### src/rtl/grayscale_pipe.sv
// Two-stage RGB-to-luma converter with a valid/ready stream interface,
// runtime-selectable coefficient sets and a rounded, saturated fixed-point sum.
module grayscale_pipe #(
    parameter int P_SUBPIXEL_DEPTH = 8,
    parameter int P_COEF_FRAC      = 8
) (
    input  logic                          I_CLK,
    input  logic                          I_RESET,
    input  logic                          I_ENABLE,
    input  logic                          I_VALID,
    output logic                          O_READY,
    input  logic [3*P_SUBPIXEL_DEPTH-1:0] I_PIXEL,
    input  logic [1:0]                    I_MODE,
    input  logic                          I_LAST,
    output logic                          O_VALID,
    input  logic                          I_READY,
    output logic [P_SUBPIXEL_DEPTH-1:0]   O_PIXEL,
    output logic                          O_LAST
);

    localparam int D  = P_SUBPIXEL_DEPTH;
    localparam int PW = D + 9;
    localparam int SW = D + 10;
    localparam logic [SW-1:0] ROUND = SW'(1) << (P_COEF_FRAC - 1);

    logic [D-1:0]  w_red;
    logic [D-1:0]  w_green;
    logic [D-1:0]  w_blue;
    logic [8:0]    w_coefR;
    logic [8:0]    w_coefG;
    logic [8:0]    w_coefB;
    logic [PW-1:0] w_prodR;
    logic [PW-1:0] w_prodG;
    logic [PW-1:0] w_prodB;
    logic [SW-1:0] w_sum;
    logic [SW-1:0] w_scaled;
    logic [D-1:0]  w_luma;
    logic          w_s1Adv;
    logic          w_s2Adv;
    logic          w_accept;

    logic          r_s1Valid;
    logic [PW-1:0] r_prodR;
    logic [PW-1:0] r_prodG;
    logic [PW-1:0] r_prodB;
    logic          r_s1Last;
    logic          r_s2Valid;
    logic [D-1:0]  r_luma;
    logic          r_s2Last;

    assign w_red   = I_PIXEL[3*D-1:2*D];
    assign w_green = I_PIXEL[2*D-1:D];
    assign w_blue  = I_PIXEL[D-1:0];

    // Each coefficient set sums to 256 so full-scale white maps to full-scale luma.
    always_comb begin
        w_coefR = 9'd77;
        w_coefG = 9'd150;
        w_coefB = 9'd29;
        case (I_MODE)
            2'd1: begin
                w_coefR = 9'd54;
                w_coefG = 9'd183;
                w_coefB = 9'd19;
            end
            2'd2: begin
                w_coefR = 9'd85;
                w_coefG = 9'd86;
                w_coefB = 9'd85;
            end
            2'd3: begin
                w_coefR = 9'd0;
                w_coefG = 9'd256;
                w_coefB = 9'd0;
            end
            default: ;
        endcase
    end

    assign w_prodR = PW'(w_red)   * PW'(w_coefR);
    assign w_prodG = PW'(w_green) * PW'(w_coefG);
    assign w_prodB = PW'(w_blue)  * PW'(w_coefB);

    assign w_sum    = SW'(r_prodR) + SW'(r_prodG) + SW'(r_prodB) + ROUND;
    assign w_scaled = w_sum >> P_COEF_FRAC;
    assign w_luma   = (|w_scaled[SW-1:D]) ? {D{1'b1}} : w_scaled[D-1:0];

    // A stage may load whenever it is empty or its occupant leaves this cycle.
    assign w_s2Adv  = ~r_s2Valid | I_READY;
    assign w_s1Adv  = ~r_s1Valid | w_s2Adv;
    assign O_READY  = I_ENABLE & ~I_RESET & w_s1Adv;
    assign w_accept = I_VALID & O_READY;

    assign O_VALID = r_s2Valid & I_ENABLE;
    assign O_PIXEL = r_luma;
    assign O_LAST  = r_s2Last;

    always_ff @(posedge I_CLK) begin
        if (I_RESET) begin
            r_s1Valid <= 1'b0;
            r_s2Valid <= 1'b0;
            r_luma    <= '0;
            r_s2Last  <= 1'b0;
        end else if (I_ENABLE) begin
            if (w_s1Adv) begin
                r_s1Valid <= w_accept;
            end
            if (w_s2Adv) begin
                r_s2Valid <= r_s1Valid;
            end
            if (w_s2Adv && r_s1Valid) begin
                r_luma   <= w_luma;
                r_s2Last <= r_s1Last;
            end
        end
    end

    // Stage-1 payload needs no reset; its valid flag qualifies it.
    always_ff @(posedge I_CLK) begin
        if (w_accept) begin
            r_prodR  <= w_prodR;
            r_prodG  <= w_prodG;
            r_prodB  <= w_prodB;
            r_s1Last <= I_LAST;
        end
    end

endmodule

### config.mk
export PLATFORM = ihp-sg13g2
export DESIGN_NAME = grayscale_pipe
export DESIGN_NICKNAME = d
export VERILOG_FILES = /design/src/rtl/grayscale_pipe.sv
export SDC_FILE = /design/constraint.sdc
export NUM_CORES = 1
export LEC_CHECK = 0
export BUFFER_PORTS_ARGS = -buffer_cell sg13g2_buf_4
export CORE_MARGIN = 18
export CORE_UTILIZATION = 50
export DETAILED_ROUTE_END_ITERATION = 10
export PLACE_DENSITY = 0.71
export RECOVER_POWER = 25
export SYNTH_ARGS = -nofsm -noshare
export SYNTH_HDL_FRONTEND = slang
export SYNTH_SLANG_ARGS = --single-unit
### constraint.sdc
create_clock -name I_CLK -period 5.85 [get_ports I_CLK]
set_input_delay 0.585 -clock I_CLK [delete_from_list [all_inputs] [get_ports I_CLK]]
set_output_delay 0.585 -clock I_CLK [all_outputs]
set_load 0.02 [all_outputs]
**Word-level counts from Yosys, hierarchy flattened**

Index checks and enable logic that the tools add are counted.

- Register bits: 63
- Bits in latches: 0
- RAM bits: 0
- Memory bits (read-only): 0
- Bits of input ports: 32
- Output and inout bits: 11
- Word-level logic and storage cells: 35
- Memories: 0

- $add $sub $neg: 3
- Multiply operators: 3
- Div/mod/pow operators: 0
- Order comparisons: 0
- Eq/ne operators: 3
- Shifts and indexed selects: 0
- Multiplexer cells: 4
- Bitwise gates (word level): 9
- Reductions and logical operators: 5

Operator list:

| cell | number |
|---|---|
| $mul A8 B9 Y17 | 3 |
| $pmux W7 S3 | 2 |
| $pmux W9 S3 | 1 |
| $add A17 B17 Y18 | 1 |
| $add A18 B17 Y18 | 1 |
| $add A18 B8 Y18 const B | 1 |
| $mux W8 | 1 |
| $reduce_and A2 Y1 | 3 |
| $and A1 B1 Y1 | 4 |
| $eq A2 B2 Y1 const B | 2 |
| $not A1 Y1 | 3 |
| $eq A2 B1 Y1 const B | 1 |
| $or A1 B1 Y1 | 2 |
| $reduce_or A2 Y1 | 1 |
| $logic_and A1 B1 Y1 | 1 |

**Longest topological paths before layout**

Gate-level depths: netlist (run 1).

- Depth after elaboration: 5
- Depth in mapped cells: 20
- Depth with buffers taken out: 13

**Least setup slack after synthesis (run 1)**

Ideal clock, no wire load.

- Kind: input -> register
- Start point: input port I_PIXEL[10]
- End point: register r_prodG[14]
- Setup time: 0.121 ns
- Arrival time: 2.471 ns
- Data required time: 5.729 ns
- Path slack: 3.258 ns
- Cell stages on the path: 15
- Buffers on the path: 2
- Path through: buf_16 buf_16 nand3b_1 a21o_2 a221oi_1 or3_2 and2_1 xor2_1 xor2_1 a221oi_1 nor4_2 o21ai_1 a21oi_2 mux2_1 nand3_1

- Longest elaborated chain between the ends: 1

Ends and longest elaborated chain:

| element | line | source |
|---|---|---|
| from (decl) | 12 | `input logic [3*P_SUBPIXEL_DEPTH-1:0] I_PIXEL,` |
| $mul A8 B9 Y17 | 81 | `assign w_prodG = PW'(w_green) * PW'(w_coefG);` |
| to (signal assigned) | 122 | `r_prodG <= w_prodG;` |
| to (decl) | 44 | `logic [PW-1:0] r_prodG;` |

No other way between the ends.
A chain may end at the register's enable or synchronous reset.

**Final worst setup path (run 1)**

- Start point: input port I_MODE[0]
- End point: register r_prodG[12]

- Longest elaborated chain between the ends: 3
- Elaborated cells on any way between the ends: 5
- Classes of those cells: mul: 1; eq/ne: 3; mux: 1

Ends and longest elaborated chain:

| element | line | source |
|---|---|---|
| from (decl) | 13 | `input logic [1:0] I_MODE,` |
| $eq A2 B2 Y1 or $eq A2 B1 Y1 (tied branches) | 60 | `case (I_MODE)` |
| $pmux W9 S3 * | 60 |  |
| $mul A8 B9 Y17 * | 81 |  |

Every way passes the cells marked *; elsewhere a longest branch is shown, timed or not.

==> results of run 1 <==
-- flip-flops by register name, indices dropped and copies added (netlist names) --
name       flops
r_s1Last       1
O_LAST         1
O_PIXEL        8
r_prodB       15
r_s1Valid      1
r_prodG       16
r_prodR       15
r_s2Valid      1
-- worst paths after layout --
| check | start | depth (start not counted) | end | slack (ns) |
|---|---|---|---|---|
| max | I_MODE[0] | 17 | r_prodG[12] | 2.66 |
| min | r_prodR[0] | 2 | r_prodR[0] | 0.30 |
| max reg2reg | r_prodB[3] | 13 | O_PIXEL[6] | 3.58 |
| min reg2reg | r_prodR[0] | 2 | r_prodR[0] | 0.30 |
-- through the flow --
stage                     area [um^2]  setup WS [ns]  total power, mW  cells  util (%)
after floorplan                 19050          3.258            1.787   1683         -
after global routing            19260          2.375            2.691   1683     52.93
after detailed placement        18570          2.405            1.951   1660     51.04
final                           19260          2.661            2.511   1683     52.93
after global placement          18570          2.473            1.920   1660     51.04
after CTS                       19350          2.710            2.521   1683     53.19
-- layer usage --
| metal | routed length, um | global-route usage, % | vias to the layer above |
|---|---|---|---|
| Metal5 | 25 | 0 | - |
| Metal4 | 1220 | 0.02502 | 7 |
| Metal1 | - | - | 5591 |
| Metal2 | 17930 | 21.79 | 4760 |
| Metal3 | 18220 | 16.91 | 259 |
-- power groups by stage --
stage	clock (mW)	combinational, mW	sequential [mW]
after floorplan	0	1.07	0.715
after global placement	0	1.16	0.765
after detailed placement	0	1.18	0.769
after CTS	0.572	1.18	0.765
after global routing	0.592	1.32	0.777
final	0.563	1.19	0.762
-- worst max-delay path, delay by kind of cell --
family	cells	cell delay (ns)
AOI/OAI and AO/OA	4	0.57
and+or+nand+nor	4	0.80
buffers and inverters	5	0.73
xor gates and xnor gates	4	0.66
-- layout by cell type, fill, tap and decap left out, types with 4 or more instances in the layout --
| cell | count |
|---|---|
| o21ai_1 | 198 |
| nand2_1 | 170 |
| buf_1 | 140 |
| nor2_1 | 131 |
| xnor2_1 | 130 |
| a21oi_1 | 108 |
| nand2b_1 | 64 |
| inv_1 | 61 |
| dfrbpq_1 | 58 |
| tiehi | 58 |
| nand3_1 | 53 |
| xor2_1 | 50 |
| a221oi_1 | 49 |
| a22oi_1 | 49 |
| a21o_1 | 46 |
| or2_1 | 43 |
| and2_1 | 41 |
| nor2b_1 | 38 |
| nor3_1 | 37 |
| mux2_1 | 30 |
| buf_4 | 29 |
| or3_1 | 17 |
| nand3b_1 | 16 |
| buf_16 | 16 |
| nand4_1 | 12 |
| and3_1 | 10 |
| nor4_1 | 8 |
| inv_2 | 4 |
-- kinds of logic (layout without fill, tap and decap cells) --
logic type,Yosys count,count (layout),share of synthesized area [%]
other cells,1,58,0.03894
simple gates,653,653,30.26
xor+xnor,180,180,14.02
compound gates,453,453,24.93
flops,58,58,15.24
buf+inv,251,251,12.59
mux,30,30,2.920
-- cell type report --
cell class | instances | share of cell area (%)
clock buffers | 17 | 3.891
clock inverters | 6 | 0.1696
inverters | 59 | 1.705
multi-input cells | 1316 | 69.83
flip-flops and latches | 58 | 14.76
tie cells | 58 | 2.186
repair buffers | 169 | 7.463
==> impl_metrics.yaml, run 1 <==
sta:
  relSlewSlack_pct: 76.52
  tightest_slew_ns: 0.5888
  worst_hold_slack_ns: 0.2973
  fin_crit_sh_pct: 54.51
  fmax_ghz: 0.3136
  clock_skew_ns: 0.005813
  rsz0062_at_grt: "no"
  slew_viol_final: 0
  finalSetupTns_ns: 0
  drv_fanout: 1
  fin_crit_ns: 3.189
  finalSetupViolCount: 0
  hold_viol_final: 0
worst_setup_path:
  worstSetupStartpointType: "primary input"
  path_cells: "buf_4 > buf_1 > buf_1 > buf_1 > buf_1 > nand2b_1 > nor3_1 > xnor2_1 > xnor2_1 > xor2_1 > o21ai_1 > a221oi_1 > nor4_2 > nor4_2 > a22oi_1 > xnor2_1 > o21ai_1"
  path_class: "in2reg"
  required_ns: 6.01
  crit_top_cell: "buf_1"
  critPathArrivalTime_ns: 3.35
  critPathMaxFanout: 8
  critPathMaxStageDelay_ns: 0.26
  cpMaxStageDelayCell: "nor3_1"
  end_kind: "register"
cells_and_area:
  multiInputGateArea_mm2: 0.01345
  n_antenna_cell: 0
  final.fill_count: 2296
  nets: 1711
  seq_area_mm2: 0.002841
  drive_gt1_share_pct: 3.803
  area_growth_pct: 3.299
synthesis:
  synth_area_mm2: 0.01864
  synth.largest_area_cell: "dfrbpq_1"
  yosysMostFrequentCell: "o21ai_1"
  synth_top_area_share_pct: 15.24
  yosys_warnings: 1
  yosys-top-cells-area: "dfrbpq_1 15%, xnor2_1 10%, o21ai_1 9.6%"
  synth_common_cells: "198 x o21ai_1, 170 x nand2_1, 131 x nor2_1"
  avgSynthCellArea_um2: 11.46
  yosysSeqAreaShare_pct: 15.24
  yosysUniqueCellTypes: 42
  syn_inst: 1626
  synth-seq-cells: 58
  synthFlopType: "dfrbpq_1"
clock_tree:
  cts_resized: 0
  cts_root_buf: "buf_8"
  tritoncts: "done"
  hold_buffers: 0
  cts_buffer_depth: 2
  cts_sinks: 58
  cts_buffers: 17
  clk_pin_slew_ns: 0.03
  cts_htree_levels: 4
  clk_latency_ns: 0.29
  cts_setup_buffers: 0
route:
  avgRoutedWirePerCell_um: 22.22
  wl_um: 37390
  via_per_inst: 6.308
  via_count: 10620
  first_pass_iters: 5
  drc: 0
  drtIter0Drc: 663
  ant_nets: 0
die:
  taps: 0
  core_area_mm2: 0.03638
  core.rowCount: 50
  die_width_um: 229.1
  start_util_pct: 51.24
  die_h_um: 229.1
  top_level_ports: 43
  dieArea_mm2: 0.05248
global_routing:
  grt_pass1_vias: 10590
  grt_overflow: 0
  antenna_found_initial: 0
  grt_usage_pct: 9.573
  grt_max_degree: 17
  grt_pass1_wl_um: 61520
job:
  cap_violations: 0
pwr:
  switching_power_mw: 0.8979
  comb_power_share_pct: 47.2
  sw_frac_of_total_pct: 35.75
  ir_drop_mv: 3.725
  internal-power_mw: 1.612
  leakagePower_nw: 1133
  p_per_area_mw_per_mm2: 130.4
  seqPwrFrac_pct: 30.3
  clockPowerShare_pct: 22.4
placement:
  numPortBuffers: 42
  hpwl_um: 30940
  gp_congestion: 0.4970
outcome:
  outcome: "finished with violations"
  violations: "fanout limit"
worst_hold_path:
  hold_class: "reg2reg"
No activity file was read; power rests on OpenSTA's default activity.
==> run 2: changes to the inputs <==
PLACE_DENSITY = 0.74   (was 0.71)
clock period = 2.6 ns   (was 5.85 ns; I/O delays follow)
==> run 2 against run 1 <==
The run still ends with fanout limit unresolved. First-iteration DRC count unchanged. Sequential power is 130% higher. Critical path depth unchanged. Critical path type unchanged. Non-clock buffer count up 53. Core utilization increased by 1.3 points. Critical endpoint is now r_prodR[13]. Design area grew 2.5%. Sequential share of layout area is 0.35 points lower. Highest routed layer unchanged. Cell count up 3.1%.
==> impl_metrics.yaml, run 2 (same netlist as run 1, synthesis figures left out) <==
placement:
  numPortBuffers: 42
  gp_congestion: 0.5040
  dp_cells: 1713
  hpwl_um: 31670
  placed_area_mm2: 0.01903
pwr:
  ir_drop_mv: 14.92
  leakagePower_nw: 1124
  power.total_mw: 5.731
  p_per_area_mw_per_mm2: 290.5
worst_setup_path:
  critPathMaxStageDelay_ns: 0.26
  path_cells: "buf_4 > buf_2 > buf_1 > nor2b_1 > o21ai_1 > o21ai_1 > a21o_1 > nand3_1 > and3_1 > o21ai_1 > nand3_1 > a221oi_1 > a221oi_1 > buf_1 > o21ai_1 > a21o_1 > nand3_1"
  critPathTopFamily: "compound AO/OA/AOI/OAI gates"
  worstSetupStartpointType: "primary input"
  crit_top_cell: "o21ai_1"
  required_ns: 2.76
  path_class: "in2reg"
  end_kind: "register"
  path_buf_inv: 4
  critPathArrivalTime_ns: 2.54
  critPathMaxFanout: 8
  cpMaxStageDelayCell: "o21ai_1"
cells_and_area:
  largest_reg_flops: 16
  final_cell_mix: "198 x o21ai_1, 170 x nand2_1, 164 x buf_1, 131 x nor2_1, 130 x xnor2_1"
  area_growth_pct: 5.840
  reg_top3: "r_prodG x16, r_prodB x15, r_prodR x15"
  layout.cells.non_filler: 1736
  fin_area_mm2: 0.01973
  top_register: "r_prodG"
  drive_gt1_share_pct: 5.357
  nets: 1764
  final_common_cell: "o21ai_1"
  n_antenna_cell: 0
job:
  cap_violations: 0
clock_tree:
  cts_buffers: 17
  cts_buffer_depth: 2
  cts_resized: 0
  cts_sinks: 58
  hold_buffers: 0
  tritoncts: "done"
  cts_htree_levels: 4
  cts_root_buf: "buf_8"
  clk_pin_slew_ns: 0.03
  cts_setup_buffers: 0
  clk_latency_ns: 0.29
route:
  first_pass_iters: 5
  drc: 0
  drtIter0Drc: 663
  via_per_inst: 6.346
  ant_nets: 0
  wl_um: 38290
  avgRoutedWirePerCell_um: 22.06
  via_count: 11020
die:
  start_util_pct: 51.24
  top_level_ports: 43
  core_area_mm2: 0.03638
  dieArea_mm2: 0.05248
  die_width_um: 229.1
  die_h_um: 229.1
  core.rowCount: 50
  taps: 0
outcome:
  violations: "fanout limit"
  outcome: "finished with violations"
sta:
  fmax_ghz: 0.4204
  drv_fanout: 1
  worst_hold_slack_ns: 0.1155
  relSlewSlack_pct: 84.66
  slew_viol_final: 0
  fin_crit_ns: 2.378
  clock_skew_ns: 0.004359
  tightest_slew_ns: 0.3846
  hold_viol_final: 0
  finalSetupViolCount: 0
  rsz0062_at_grt: "no"
  fin_crit_sh_pct: 91.48
global_routing:
  grt_pass1_vias: 10600
  antenna_found_initial: 0
  grt_usage_pct: 9.666
  grt_overflow: 0
  grt_max_degree: 17
  grt_pass1_wl_um: 62320
worst_hold_path:
  hold_class: "in2reg"
run 2: changes by cell type in the layout (fill, tap and decap cells not counted):
cell   before  now
buf_1     140  164
buf_8       1    2
buf_2       0   24
buf_4      29   33
run 2: worst paths after layout:
kind         startpoint          end  slack [ns]  cells after the start
min             I_RESET    r_s1Valid        0.12                      2
max           I_MODE[0]  r_prodR[13]        0.22                     17
max reg2reg  r_prodG[2]   O_PIXEL[6]        0.34                     13
min reg2reg  r_prodR[0]   r_prodR[0]        0.30                      2
run 2: cell type report:
type	instances	area [um^2]
Inverter	59	328.4
Timing Repair Buffer	222	1911
Tie cell	58	420.9
Clock buffer	17	749.3
Multi-Input combinational cell	1316	13450
Fill cell	2222	16650
Clock inverter	6	32.66
Sequential cell	58	2841
run 2: routing by layer:
layer   wire length, um  GRT usage (%)  part of all wire, %
Metal4             1377        0.04169                  3.6
Metal5                6              0                0.016
Metal3            18040          16.32                   47
Metal2            18860          22.94                   49
run 2: power breakdown:
group	switching, mW	total (mW)	internal (mW)
logic	1.53	2.75	1.21
clock network	0.341	1.27	0.925
registers	0.188	1.72	1.53
total	2.06	5.73	3.67
run 2: per-stage QoR:
stage                     setup TNS [ns]  setup WS, ns  util, %
after floorplan                        0        0.3327        -
after global placement                 0       0.09911    52.30
after detailed placement        -0.01195      -0.01195    52.30
after CTS                              0        0.3076    54.45
after global routing                   0       0.03421    54.23
final                                  0        0.2215    54.23
